**src/rtl/oai_slice_result_collector.sv**
```systemverilog
// oai_slice_result_collector
// Captures 41-bit result words from the INV/OAI222 gate slice into a small
// synchronous FIFO with a valid/ready handshake. It also counts how many
// accepted words differ from the previously accepted word.
//
// Ports:
//   clk, rst          clock and synchronous active-high reset
//   res_in, in_valid  upstream word and its valid flag
//   in_ready          FIFO not full; derived from registered occupancy only
//   out_data          head word; 0 while empty
//   out_valid         FIFO not empty
//   out_ready         consumer accepts out_data
//   fill              current occupancy, 0..DEPTH
//   clr_stats         synchronous clear of the change counter (and par_err)
//   change_cnt        saturating count of accepted words that differ from the prior one
//
// Optional feature (macro RESULT_PARITY_EN):
//   out_par           stored even parity of the head entry; 0 while empty
//   par_err           sticky flag; set when a popped word fails its parity check
module oai_slice_result_collector #(
    parameter int unsigned WIDTH = 41,
    parameter int unsigned DEPTH = 4,
    parameter int unsigned CNT_W = 16
) (
    input  logic                     clk,
    input  logic                     rst,
    input  logic [WIDTH-1:0]         res_in,
    input  logic                     in_valid,
    output logic                     in_ready,
    output logic [WIDTH-1:0]         out_data,
    output logic                     out_valid,
    input  logic                     out_ready,
    output logic [$clog2(DEPTH):0]   fill,
    input  logic                     clr_stats,
`ifdef RESULT_PARITY_EN
    output logic                     out_par,
    output logic                     par_err,
`endif
    output logic [CNT_W-1:0]         change_cnt
);

    localparam int unsigned PTR_W  = $clog2(DEPTH);
    localparam int unsigned FILL_W = PTR_W + 1;

    logic [WIDTH-1:0]  mem [DEPTH];
    logic [PTR_W-1:0]  wr_ptr;
    logic [PTR_W-1:0]  rd_ptr;
    logic [FILL_W-1:0] fill_q;
    logic [WIDTH-1:0]  last_word;
    logic              push;
    logic              pop;

    // Handshake decode; in_ready gates push, so X on in_valid while full is harmless
    always_comb begin
        in_ready  = (fill_q != FILL_W'(DEPTH));
        out_valid = (fill_q != FILL_W'(0));
        push      = in_valid & in_ready;
        pop       = out_valid & out_ready;
        out_data  = out_valid ? mem[rd_ptr] : '0;
        fill      = fill_q;
    end

    // Storage array; contents are not reset, occupancy tracking hides stale entries
    always_ff @(posedge clk) begin
        if (!rst && push) begin
            mem[wr_ptr] <= res_in;
        end
    end

    // Pointers and occupancy; pointers wrap naturally since DEPTH is a power of two
    always_ff @(posedge clk) begin
        if (rst) begin
            wr_ptr <= '0;
            rd_ptr <= '0;
            fill_q <= '0;
        end else begin
            if (push) wr_ptr <= wr_ptr + PTR_W'(1);
            if (pop)  rd_ptr <= rd_ptr + PTR_W'(1);
            case ({push, pop})
                2'b10:   fill_q <= fill_q + FILL_W'(1);
                2'b01:   fill_q <= fill_q - FILL_W'(1);
                default: fill_q <= fill_q;
            endcase
        end
    end

    // Activity profiling: clear beats a counting push, last_word tracks every push
    always_ff @(posedge clk) begin
        if (rst) begin
            change_cnt <= '0;
            last_word  <= '0;
        end else begin
            if (clr_stats) begin
                change_cnt <= '0;
            end else if (push && (res_in != last_word) && (change_cnt != {CNT_W{1'b1}})) begin
                change_cnt <= change_cnt + CNT_W'(1);
            end
            if (push) last_word <= res_in;
        end
    end

`ifdef RESULT_PARITY_EN
    logic par_mem [DEPTH];

    // Parity bit alongside each entry, chosen so word plus bit has even weight
    always_ff @(posedge clk) begin
        if (!rst && push) begin
            par_mem[wr_ptr] <= ^res_in;
        end
    end

    always_comb begin
        out_par = out_valid ? par_mem[rd_ptr] : 1'b0;
    end

    // Sticky error on a popped entry whose word and parity bit have odd weight
    always_ff @(posedge clk) begin
        if (rst || clr_stats) begin
            par_err <= 1'b0;
        end else if (pop && (^{out_data, out_par})) begin
            par_err <= 1'b1;
        end
    end
`endif

endmodule
```
**config.mk**
```make
export PLATFORM = asap7
export DESIGN_NAME = oai_slice_result_collector
export DESIGN_NICKNAME = d
export VERILOG_FILES = /design/src/rtl/oai_slice_result_collector.sv
export SDC_FILE = /design/constraint.sdc
export NUM_CORES = 1
export LEC_CHECK = 0
export BUFFER_PORTS_ARGS = -buffer_cell BUFx2_ASAP7_75t_R
export CAP_MARGIN = 25
export CORE_ASPECT_RATIO = 0.6
export CORE_MARGIN = 1
export CORE_UTILIZATION = 50
export CORNER = TC
export CTS_BUF_LIST = BUFx4_ASAP7_75t_R
export CTS_CLUSTER_DIAMETER = 25
export DETAILED_ROUTE_END_ITERATION = 10
export PLACE_DENSITY = 0.71
export SLEW_MARGIN = 30
export SYNTH_ARGS = -nofsm -noshare
export SYNTH_HDL_FRONTEND = slang
export SYNTH_SLANG_ARGS = --single-unit
```
**constraint.sdc**
```tcl
# times in ps, capacitances in fF
create_clock -name clk -period 400 [get_ports clk]
set_clock_uncertainty 10 [all_clocks]
set_input_delay 20 -clock clk [delete_from_list [all_inputs] [get_ports clk]]
set_output_delay 20 -clock clk [all_outputs]
set_load 5 [all_outputs]
```
=== After elaboration in Yosys (flattened, before gate mapping) ===
Memory sizes are Yosys's and may differ from the RTL's. A register that Yosys moved wholly into a read port is not among the register bits.
Index checks and enable logic that the tools add are counted.

* Memory bits (writable): 164
* Memories kept: 1
* Register bits: 64
* Logic and storage cells: 31
* Input port bits: 46
* Output and inout port bits: 62

{| class="wikitable"
|+ Memory list
! memory !! words !! bits a word !! rd ports !! clocked after Yosys merged registers in !! wr ports !! RTL line !! text
|-
| mem || 4 || 41 || 1 || 1 || 1 || 45 || <nowiki>logic [WIDTH-1:0] mem [DEPTH];</nowiki>
|}

* Eq/ne operators: 5
* Bitwise operators: 2
* Mux-type cells: 6
* Reductions and logical operators: 7
* Add/sub/neg operators: 5

{| class="wikitable"
|+ Operator list
! operator !! count
|-
| two-way mux 41 bit || 1
|-
| != test 41 bit || 1
|-
| adder 16 x 1 -> 16 bit, second input constant || 1
|-
| != test 16 bit, second input constant || 1
|-
| one-hot mux 3 bit (2 select lines) || 1
|-
| adder 2 x 1 -> 2 bit, second input constant || 2
|-
| two-way mux 2 bit || 2
|-
| adder 3 x 1 -> 3 bit, second input constant || 1
|-
| logical AND 1 bit || 3
|-
| != test 3 bit, second input constant || 1
|-
| nonzero test 3 bit || 1
|-
| subtractor 3 x 1 -> 3 bit, second input constant || 1
|-
| bitwise AND 1 bit || 2
|-
| == test 2 x 1 -> 1 bit, second input constant || 1
|-
| == test 2 bit, second input constant || 1
|-
| two-way mux 1 bit || 2
|-
| nonzero test 2 bit || 1
|-
| OR reduction 2 bit || 1
|-
| logical NOT 1 bit || 1
|}

=== Logic depth before layout (Yosys ltp) ===
Gate-level depths: netlist of run 1.

* Word-level depth: 5
* Mapped depth: 10
* Mapped depth without buffers: 6

=== Worst setup path before layout of run 1 ===
OpenSTA, ideal clock, no wires.

* Path type: register to register
* From: register change_cnt[1]
* To: register change_cnt[3]
* Data required time: 369.7 ps
* Cell stages (with the launch flop): 8
* Path buffers: 1
* Period minus slack after synthesis: 331.0 ps
* Arrival time: 300.7 ps
* Setup time: 20.3 ps
* Slack: 69.0 ps
* Path through: DFFHQNx1 > OR5x1 > BUFx3 > OR3x1 > OR5x1 > AND5x1 > NAND2x1 > AND3x1

* Cells in the longest elaborated chain, start to end: 2
* Elaborated cells on any way between the ends: 3
* Those cells by class: add/sub: 1; eq/ne: 1; reduce/logical: 1

{| class="wikitable"
|+ RTL lines
! element !! RTL line !! text
|-
| start: declaration || 39 || <nowiki>output logic [CNT_W-1:0] change_cnt</nowiki>
|-
| start signal: assignment || 96 || <nowiki>change_cnt <= change_cnt + CNT_W'(1);</nowiki>
|-
| parallel branches: the longest is 2 deep, another holds adder 16 x 1 -> 16 bit || -- ||
|}

Parallel ways; which one is timed is not known.
A chain may end at the register's enable or synchronous reset.

==> summary.md, run 1 <==
| Metric | Value |
|---|---|
| Routed M4 length | 428 um |
| Post-synth top flop | DFFHQNx1 |
| Seq/Total Area, Yosys | 0.416 |
| Antenna-violating nets left | 0 |
| Share of layout cells above drive strength 1 | 0.529 |
| 1st-pass router iterations | 4 |
| Tmin final | 394 ps |
| Post-synthesis compound-gate area fraction | 0.240 |
| CTS Root Buffer Type | BUFx4 |
| Post-synth net total | 1277 |
| Reg2reg path depth | 8 |
| First-pass GRT wire length | 5420 um |
| Die Span Y | 15.9 um |
| Top post-synthesis cells by area | DFFHQNx1 42%, NAND2x1 16%, OA21x2 14% |
| Relative slew slack | 0.475 |
| Clock transition at path regs | 18 ps |
| M3 WL | 1450 um |
| Max Freq | 2540 MHz |
| Port-buffer cells | 107 |
| Vias post-DR | 11800 |
| Hold Path Class | in2reg |
| Worst skew pair latency | 96 ps |
| Remaining Overflow, GRT | 0 |
| Peak VDD IR | 3.11 mV |
| Boundary Pins | 108 |
| Core area | 318 sq um |
| Initial DRC count | 169 |
| Critical Path AT | 364 ps |
| Status | finished, final reports clean |
| Xor/xnor cell area share of the yosys netlist | 0.0576 |
| WL final | 3530 um |
| Initial core utilization | 0.507 |
| Critical Path Start Type | flop |
| Adder-Cell Fraction of Synth Area | 0 |
| Antenna Cells | 0 |
| DP HPWL | 2010 um |
| Commonest cells in the netlist | 299 x NAND2x1, 230 x DFFHQNx1, 215 x OA21x2 |
| Final hold viol count | 0 |
| Slew @ Worst Pin | 168 ps |
| P_leak | 167 nW |
| Worst EP required | 370 ps |
| Yosys top cell area share | 0.416 |
| Final worst setup slack | 5.68 ps |
| Reg2reg setup slack | 31 ps |
| Fin crit share | 0.986 |
| Summed area of non-filler cells in the final layout | 190 sq um |
| Mapped Area | 161 sq um |
| # Max-Cap Violations | 0 |
| Global-route usage over all layers | 0.106 |
| CP Capture Point | out_data[11] |
| Largest net degree at the start of global routing | 94 |
| Critical R2R Launch | fill[0]$_SDFFE_PP0P_ |
| Area Overhead vs Synth | 17.5% |
| Main combinational cell family by area after synthesis | compound AO/OA/AOI/OAI gates |
| Number of fill cells | 1675 |
| Setup violators final | 0 |
| Post-synth top area cell | DFFHQNx1 |
| Area of the die | 401 sq um |
| Crit Path Category | reg2out |
| #FFs+latches synth | 230 |
| Cell area power density | 13900 nW/um^2 |
| RSZ-0062 raised after global routing | no |
| Synth warnings | 1 |
| RD Place Congestion | 0.533 |
| Num CTS Buffers | 38 |
| Routed len/inst | 2.15 um |
| # DRC | 0 |
| Syn Area/Cell | 0.131 sq um |
| Mapped Cells | 1231 |
| Slew Viols, Final | 0 |
| Total Neg Setup Slack | 0 ps |
| Pre-CTS setup slack | 54.5 ps |
| Bufs on Longest Clock Path | 3 |
| Rows | 51 |
| Placed cell areas | 168 sq um |
| R2R Path End | mem[0][10]$_DFFE_PP_ |
| Vias in the first global route | 10600 |
| Clock sink count | 230 |
| CTS tree | done |
| Die W | 25.2 um |
| Simple-gate share of the synthesized area | 0.215 |
| CP Capture Type | output pin |
| Most common cell in the netlist | NAND2x1 |
| Vias per inst | 7.18 |
| DRT M2 WL | 1540 um |
| Async SR Flop Fraction | 0 |
| CTS HTree Levels | 2 |
| Synth cell types | 26 |
| Max FO, Critical Path | 62 |
| Nets@finish | 1559 |
==> worst max-delay path: stages, from the launching register on <==
cell	delay (ps)
DFFHQNx3	89
BUFx12f	35
OA211x2	57
OA21x2	26
BUFx2	28
==> routing by layer <==
metal / vias up / track usage / share of wire
M5: 0 / 0.0233 / 0.030
M2: 6344 / 0.284 / 0.44
M1: 4679 / - / -
M6: 0 / 0 / 0
M3: 656 / 0.184 / 0.41
M4: 121 / 0.0274 / 0.12
M7: - / 0 / 0
==> registers in the layout, indices dropped and copies added, names as in the netlist, named ones only <==
register / flops
mem: 164
last_word: 41
fill: 3
wr_ptr: 2
change_cnt: 16
rd_ptr: 2
==> cell usage in the layout (no fill, tap or decap), drive strengths merged, types with 3 or more instances in the layout <==
cell	netlist	routed
OR4	14	14
XOR2	42	42
OA211	125	125
AO21	11	11
BUF	92	395
OA21	215	215
OR5	5	5
NAND2	299	299
OAI21	3	3
OR2	4	4
AND3	15	15
OR3	11	11
DFFHQN	230	230
AND4	12	12
AND2	8	8
NOR3	4	4
NOR2	8	8
AOI21	4	4
XNOR2	16	16
INV	107	115
==> stage by stage <==
step | std cells | util | power (W) | hold slack, ps
floorplan | 1231 | - | 0.00189 | 20.8
global placement | 1372 | 0.527 | 0.00206 | 39.1
detailed placement | 1372 | 0.527 | 0.00207 | 40.7
CTS | 1635 | 0.593 | 0.00264 | 0.0819
global route | 1644 | 0.596 | 0.00272 | 0.122
finish | 1644 | 0.596 | 0.00264 | 3.86
==> report_power, final <==
part           switching [W]  total (W)  internal [W]
logic               0.000484    0.00105      0.000568
clock network       0.000254   0.000528      0.000275
registers           0.000120    0.00106      0.000938
total               0.000858    0.00264       0.00178
==> cell families (layout without fill, tap and decap cells) <==
kind of cell | count (synthesis) | count (layout)
compound gates | 360 | 360
xor+xnor | 58 | 58
buf+inv | 199 | 510
flops | 230 | 230
simple gates | 384 | 384
==> worst min path at each step <==
stage | slack [ps] | start | depth (start not counted) | end
after floorplan | 21 | res_in[0] | 1 | mem[0][0]$_DFFE_PP_
after CTS | 0.08 | res_in[12] | 5 | mem[0][12]$_DFFE_PP_
after detailed placement | 41 | rst | 2 | fill[2]$_SDFFE_PP0P_
after global placement | 39 | rst | 2 | fill[2]$_SDFFE_PP0P_
final | 4 | res_in[12] | 5 | mem[0][12]$_DFFE_PP_
after global routing | 0.1 | res_in[12] | 5 | mem[0][12]$_DFFE_PP_
==> cell type report <==
type                            count  area (sq um)  area share
Clock buffer                       61          6.23      0.0328
Clock inverter                      8         0.481     0.00254
Inverter                          107          4.68      0.0247
Multi-Input combinational cell    802          82.6       0.436
Sequential cell                   230          67.1       0.354
Tap cell                          102          2.97      0.0157
Timing Repair Buffer              334          25.6       0.135
==> timing repair <==
item,4_1_cts,5_1_grt
hold buffers,194,7
setup buffers,0,2
endpoints found under the hold margin,228,13
endpoints found under the setup margin,0,30
gates resized for setup,0,9
Power figures use the tool's default switching activity.
==> run 2: changes to the inputs <==
- PLACE_DENSITY: 0.71 -> 0.73
==> summary.md, run 2 (same netlist as run 1, synthesis figures left out) <==
| Metric | Value |
|---|---|
| Setup violators final | 0 (unchanged) |
| P_leak | 163 nW (was 167 nW) |
| Vias per inst | 7.32 (was 7.18) |
| Max FO, Critical Path | 72 (was 62) |
| Worst skew pair latency | 94 ps (was 96 ps) |
| Biggest regs | mem x164, last_word x41, change_cnt x16 (unchanged) |
| Total Power | 0.00262 W (was 0.00264 W) |
| Nets@finish | 1538 (was 1559) |
| Die Span Y | 15.9 um (unchanged) |
| P_sw | 0.000856 W (was 0.000858 W) |
| Vias in the first global route | 10300 (was 10600) |
| Antenna Cells | 0 (unchanged) |
| Cell area power density | 14000 nW/um^2 (was 13900 nW/um^2) |
| Slew Viols, Final | 0 (unchanged) |
| CP max stage cell | DFFHQNx3 (unchanged) |
| Critical Path AT | 370 ps (was 364 ps) |
| Final worst setup slack | 0.420 ps (was 5.68 ps) |
| Most common cell after layout, fill and taps aside | NAND2x1 (was BUFx2) |
| Bufs on Longest Clock Path | 3 (unchanged) |
| Global-route usage over all layers | 0.102 (was 0.106) |
| Clock network power share | 0.197 (was 0.200) |
| Clock sink count | 230 (unchanged) |
| Slew @ Worst Pin | 175 ps (was 168 ps) |
| Vias post-DR | 11900 (was 11800) |
| Crit Path Category | reg2out (unchanged) |
| Share of layout cells above drive strength 1 | 0.522 (was 0.529) |
| DP HPWL | 1870 um (was 2010 um) |
| Rows | 51 (unchanged) |
| Relative slew slack | 0.453 (was 0.475) |
| Num CTS Buffers | 39 (was 38) |
| RD Place Congestion | 0.554 (was 0.533) |
| Antenna-violating nets left | 0 (unchanged) |
| Core area | 318 sq um (unchanged) |
| Pint | 0.00176 W (was 0.00178 W) |
| Critical Path Start Type | flop (unchanged) |
| Initial core utilization | 0.507 (unchanged) |
| Sw frac | 0.327 (was 0.325) |
| Most flops, register | mem (unchanged) |
| # DRC | 0 (unchanged) |
| Hold Path Class | in2reg (unchanged) |
| # Max-Cap Violations | 0 (unchanged) |
| First-pass GRT wire length | 5240 um (was 5420 um) |
| Reg power frac | 0.404 (was 0.401) |
| Total Neg Setup Slack | 0 ps (unchanged) |
| Peak VDD IR | 3.74 mV (was 3.11 mV) |
| Remaining Overflow, GRT | 0 (unchanged) |
| 1st-pass router iterations | 4 (unchanged) |
| Area Overhead vs Synth | 16.3% (was 17.5%) |
| Pre-CTS setup slack | 58.7 ps (was 54.5 ps) |
| RSZ-0062 raised after global routing | yes (was no) |
| Clock transition at path regs | 19 ps (was 18 ps) |
| Critical path, cell by cell | BUFx10, OA211x2, OA21x2, BUFx2 (was BUFx12f, OA211x2, OA21x2, BUFx2) |
| Status | finished, final reports clean (unchanged) |
| Initial DRC count | 262 (was 169) |
| Boundary Pins | 108 (unchanged) |
| Max Freq | 2500 MHz (was 2540 MHz) |
| Worst EP required | 370 ps (about the same) |
| Gate power share | 0.399 (about the same) |
| Fin crit share | 0.999 (was 0.986) |
| Worst hold slack | 3.78 ps (was 3.86 ps) |
| Die W | 25.2 um (unchanged) |
| WP buf/inv | 2 (unchanged) |
| Final hold viol count | 0 (unchanged) |
| Area of the die | 401 sq um (unchanged) |
| CP Capture Type | output pin (unchanged) |
| Routed len/inst | 2.11 um (was 2.15 um) |
| Max reg flops | 164 (unchanged) |
| Most frequent cells in the layout | 299 x NAND2x1, 294 x BUFx2, 229 x DFFHQNx1, 215 x OA21x2, 125 x OA211x2 (was 308 x BUFx2, 299 x NAND2x1, 229 x DFFHQNx1, 215 x OA21x2, 125 x OA211x2) |
| Critical Path Max Stage Delay | 88 ps (was 89 ps) |
| CTS tree | done (unchanged) |
| CTS Root Buffer Type | BUFx4 (unchanged) |
| WL final | 3420 um (was 3530 um) |
| Tmin final | 400 ps (was 394 ps) |
| CTS HTree Levels | 2 (unchanged) |
| Largest net degree at the start of global routing | 94 (unchanged) |
| Crit path max-delay family | flip-flops (unchanged) |
| Port-buffer cells | 107 (unchanged) |
==> run 2: worst paths after layout <==
kind,from,to,slack [ps],cells past startpoint
setup reg to reg,fill[0]$_SDFFE_PP0P_,mem[2][16]$_DFFE_PP_,27,8
hold / removal,res_in[37],mem[3][37]$_DFFE_PP_,4,5
hold reg to reg,mem[3][4]$_DFFE_PP_,mem[3][4]$_DFFE_PP_,56,2
setup / recovery,flop,out_data[16],0.4,4
==> run 2: area by class of cell <==
type / count / area [sq um]
well taps: 102 / 2.97
clock buffers: 57 / 5.82
clock inverters: 12 / 0.729
multi-input cells: 802 / 82.6
fillers: 1703 / 131
flip-flops and latches: 230 / 67.1
repair buffers: 312 / 23.7
inverters: 107 / 4.68
==> run 2: power groups by stage <==
stage	sequential, W	combinational [W]	clock, W
4_1_cts	0.00106	0.00105	0.000518
2_1_floorplan	0.00107	0.000821	0
3_5_place_dp	0.00108	0.000978	0
3_3_place_gp	0.00108	0.000973	0
5_1_grt	0.00107	0.00109	0.000545
6_report	0.00106	0.00105	0.000515
==> run 2: what timing repair did <==
action	CTS	global route
hold endpoints to repair	228	4
setup endpoints to repair	8	37
hold buffers	185	2
setup buffers	0	3
pin swaps	0	9
gates resized for setup	1	1
==> run 2: stage by stage <==
step / area [sq um] / cells / utilization
3_3_place_gp: 167 / 1363 / 0.525
6_report: 188 / 1622 / 0.589
4_1_cts: 187 / 1617 / 0.588
2_1_floorplan: 161 / 1231 / -
3_5_place_dp: 167 / 1363 / 0.525
5_1_grt: 188 / 1622 / 0.589
==> run 2: routing by layer <==
metal / global-route usage / routed length [um] / part of all wire / vias to the layer above
M5: 0.0226 / 104 / 0.030 / 0
M3: 0.171 / 1380 / 0.40 / 685
M1: - / - / - / 4636
M7: 0 / 0 / 0 / -
M2: 0.280 / 1520 / 0.44 / 6422
M6: 0 / 0 / 0 / 0
M4: 0.0268 / 414 / 0.12 / 125
==> run 2: worst min-delay path, cell delays in order <==
cell and delay [ps]:
BUFx2 15, BUFx2 17, BUFx2 20, BUFx2 25, OA21x2 25
==> run 3: changes to the inputs <==
--- a/config.mk
+++ b/config.mk
@@ -16,4 +16,5 @@
 export DETAILED_ROUTE_END_ITERATION = 10
 export PLACE_DENSITY = 0.73
+export SETUP_SLACK_MARGIN = 30.0
 export SLEW_MARGIN = 30
 export SYNTH_ARGS = -nofsm -noshare
==> constraint.sdc (replaced) <==
# times in ps, capacitances in fF
create_clock -name clk -period 400 [get_ports clk]
set_clock_uncertainty 10 [all_clocks]
set_input_delay 60 -clock clk [delete_from_list [all_inputs] [get_ports clk]]
set_output_delay 60 -clock clk [all_outputs]
set_load 5 [all_outputs]
==> summary.md, run 3 (same netlist as run 1, synthesis figures left out) <==
| Metric | Value |
|---|---|
| Status | finished, final reports clean (unchanged) |
| Critical Path Max Stage Delay | 74 ps (was 88 ps) |
| Cell area power density | 14600 nW/um^2 (was 14000 nW/um^2) |
| Crit path max-delay family | buffers and inverters (was flip-flops) |
| Die W | 25.2 um (unchanged) |
| Vias per inst | 7.47 (was 7.32) |
| Vias post-DR | 11200 (was 11900) |
| Core area | 318 sq um (unchanged) |
| Nets@finish | 1419 (was 1538) |
| Critical Path AT | 327 ps (was 370 ps) |
| DP HPWL | 1990 um (was 1870 um) |
| Relative slew slack | 0.184 (was 0.453) |
| P_sw | 0.000857 W (was 0.000856 W) |
| Hold Path Class | in2reg (unchanged) |
| CTS HTree Levels | 2 (unchanged) |
| Clock sink count | 230 (unchanged) |
| Crit Path Category | reg2out (unchanged) |
| Worst EP required | 330 ps (was 370 ps) |
| Fin crit share | 0.993 (was 0.999) |
| Remaining Overflow, GRT | 0 (unchanged) |
| Slew @ Worst Pin | 261 ps (was 175 ps) |
| Port-buffer cells | 107 (unchanged) |
| Critical path, cell by cell | BUFx12f, BUFx16f, NAND2x2, OA211x2, OA21x2, BUFx6f (was BUFx10, OA211x2, OA21x2, BUFx2) |
| Routed M4 length | 326 um (was 414 um) |
| Antenna Cells | 0 (unchanged) |
| Share of layout cells above drive strength 1 | 0.489 (was 0.522) |
| Sw frac | 0.322 (was 0.327) |
| Peak VDD IR | 3.44 mV (was 3.74 mV) |
| P_leak | 166 nW (was 163 nW) |
| Largest net degree at the start of global routing | 83 (was 94) |
| Max Freq | 2520 MHz (was 2500 MHz) |
| Slew Viols, Final | 0 (unchanged) |
| Biggest regs | mem x164, last_word x41, change_cnt x16 (unchanged) |
| CP Capture Type | output pin (unchanged) |
| First-pass GRT wire length | 4990 um (was 5240 um) |
| 1st-pass router iterations | 4 (unchanged) |
| DRT M2 WL | 1470 um (was 1520 um) |
| Clock network power share | 0.192 (was 0.197) |
| CTS tree | done (unchanged) |
| Final hold viol count | 0 (unchanged) |
| Critical Path Start Type | flop (unchanged) |
| Antenna-violating nets left | 0 (unchanged) |
| Area Overhead vs Synth | 13.3% (was 16.3%) |
| Routed len/inst | 2.17 um (was 2.11 um) |
| Worst hold slack | 7.44 ps (was 3.78 ps) |
| Bufs on Longest Clock Path | 3 (unchanged) |
| Tmin final | 397 ps (was 400 ps) |
| WP buf/inv | 3 (was 2) |
| CP max stage cell | DFFHQNx3 (unchanged) |
| Vias in the first global route | 9894 (was 10300) |
| # Max-Cap Violations | 0 (unchanged) |
| Most frequent cells in the layout | 288 x NAND2x1, 229 x DFFHQNx1, 215 x OA21x2, 125 x OA211x2, 123 x BUFx2 (was 299 x NAND2x1, 294 x BUFx2, 229 x DFFHQNx1, 215 x OA21x2, 125 x OA211x2) |
| Initial core utilization | 0.507 (unchanged) |
| Max FO, Critical Path | 21 (was 72) |
| Num CTS Buffers | 39 (unchanged) |
| Fin util | 0.575 (was 0.589) |
| Gate power share | 0.410 (was 0.399) |
| M3 WL | 1360 um (was 1380 um) |
| Most common cell after layout, fill and taps aside | NAND2x1 (unchanged) |
| Most flops, register | mem (unchanged) |
| CTS Root Buffer Type | BUFx4 (unchanged) |
| Reg power frac | 0.398 (was 0.404) |
| Max reg flops | 164 (unchanged) |
| Area of the die | 401 sq um (unchanged) |
| Boundary Pins | 108 (unchanged) |
| Number of fill cells | 1632 (was 1703) |
| RSZ-0062 raised after global routing | yes (unchanged) |
| Die Span Y | 15.9 um (unchanged) |
| Setup violators final | 0 (unchanged) |
| WL final | 3260 um (was 3420 um) |
| Global-route usage over all layers | 0.0960 (was 0.102) |
| Worst skew pair latency | 92 ps (was 94 ps) |
| RD Place Congestion | 0.552 (was 0.554) |
| Rows | 51 (unchanged) |
| Pint | 0.00181 W (was 0.00176 W) |
| Initial DRC count | 236 (was 262) |
| Clock transition at path regs | 19 ps (about the same) |
| # DRC | 0 (unchanged) |
## run 3: path summary, 6_finish.rpt
path	startpoint	end	slack [ps]	cells past startpoint
max	flop	out_data[2]	3	6
min	res_in[12]	mem[0][12]$_DFFE_PP_	7	3
max reg2reg	fill[0]$_SDFFE_PP0P_	mem[2][25]$_DFFE_PP_	6	7
min reg2reg	change_cnt[15]$_SDFFE_PP0P_	change_cnt[15]$_SDFFE_PP0P_	54	1
## run 3: per-stage QoR
stage / setup WS (ps) / area [sq um] / TNS [ps] / power, W / std cells
after global placement: 43.7 / 168 / 0 / 0.00207 / 1373
final: 2.94 / 183 / 0 / 0.00266 / 1500
after CTS: 6.70 / 180 / 0 / 0.00262 / 1487
after floorplan: 69.0 / 161 / 0 / 0.00189 / 1231
after global routing: -10.9 / 183 / -82.0 / 0.00275 / 1500
after detailed placement: 39.0 / 168 / 0 / 0.00207 / 1373
## run 3: tightest hold or removal path, delay by kind of cell
kind / cells / cell delay [ps]
compound gates: 1 / 25
buf+inv: 2 / 39
## run 3: per-layer routing
metal  vias up  track usage  share of wire
M2        6109        0.254           0.45
M7           -            0              0
M4         123       0.0271           0.10
M1        4395            -              -
M6           0            0              0
M5           0       0.0229          0.033
M3         582        0.167           0.42
## run 3: repair_timing
item / 4_1_cts / 5_1_grt
pin swaps: 0 / 13
endpoints found under the setup margin: 41 / 42
hold buffers: 44 / 10
endpoints found under the hold margin: 209 / 21
gates resized for setup: 55 / 51
setup buffers: 1 / 0
cloned: 3 / 3
## run 3: final cells by class
class,instances,area [sq um],area share
Clock buffer,59,6.02,0.0329
Clock inverter,7,0.408,0.00223
Inverter,107,4.68,0.0256
Multi-Input combinational cell,802,83.2,0.455
Sequential cell,230,67.1,0.367
Tap cell,102,2.97,0.0163
Timing Repair Buffer,193,18.4,0.101
## run 3: power groups by stage
stage / Clock [W] / Sequential (W) / Combinational [W]
6_report: 0.000511 / 0.00106 / 0.00109
3_5_place_dp: 0 / 0.00108 / 0.000992
5_1_grt: 0.000542 / 0.00107 / 0.00114
3_3_place_gp: 0 / 0.00108 / 0.000986
4_1_cts: 0.000515 / 0.00106 / 0.00105
2_1_floorplan: 0 / 0.00107 / 0.000821
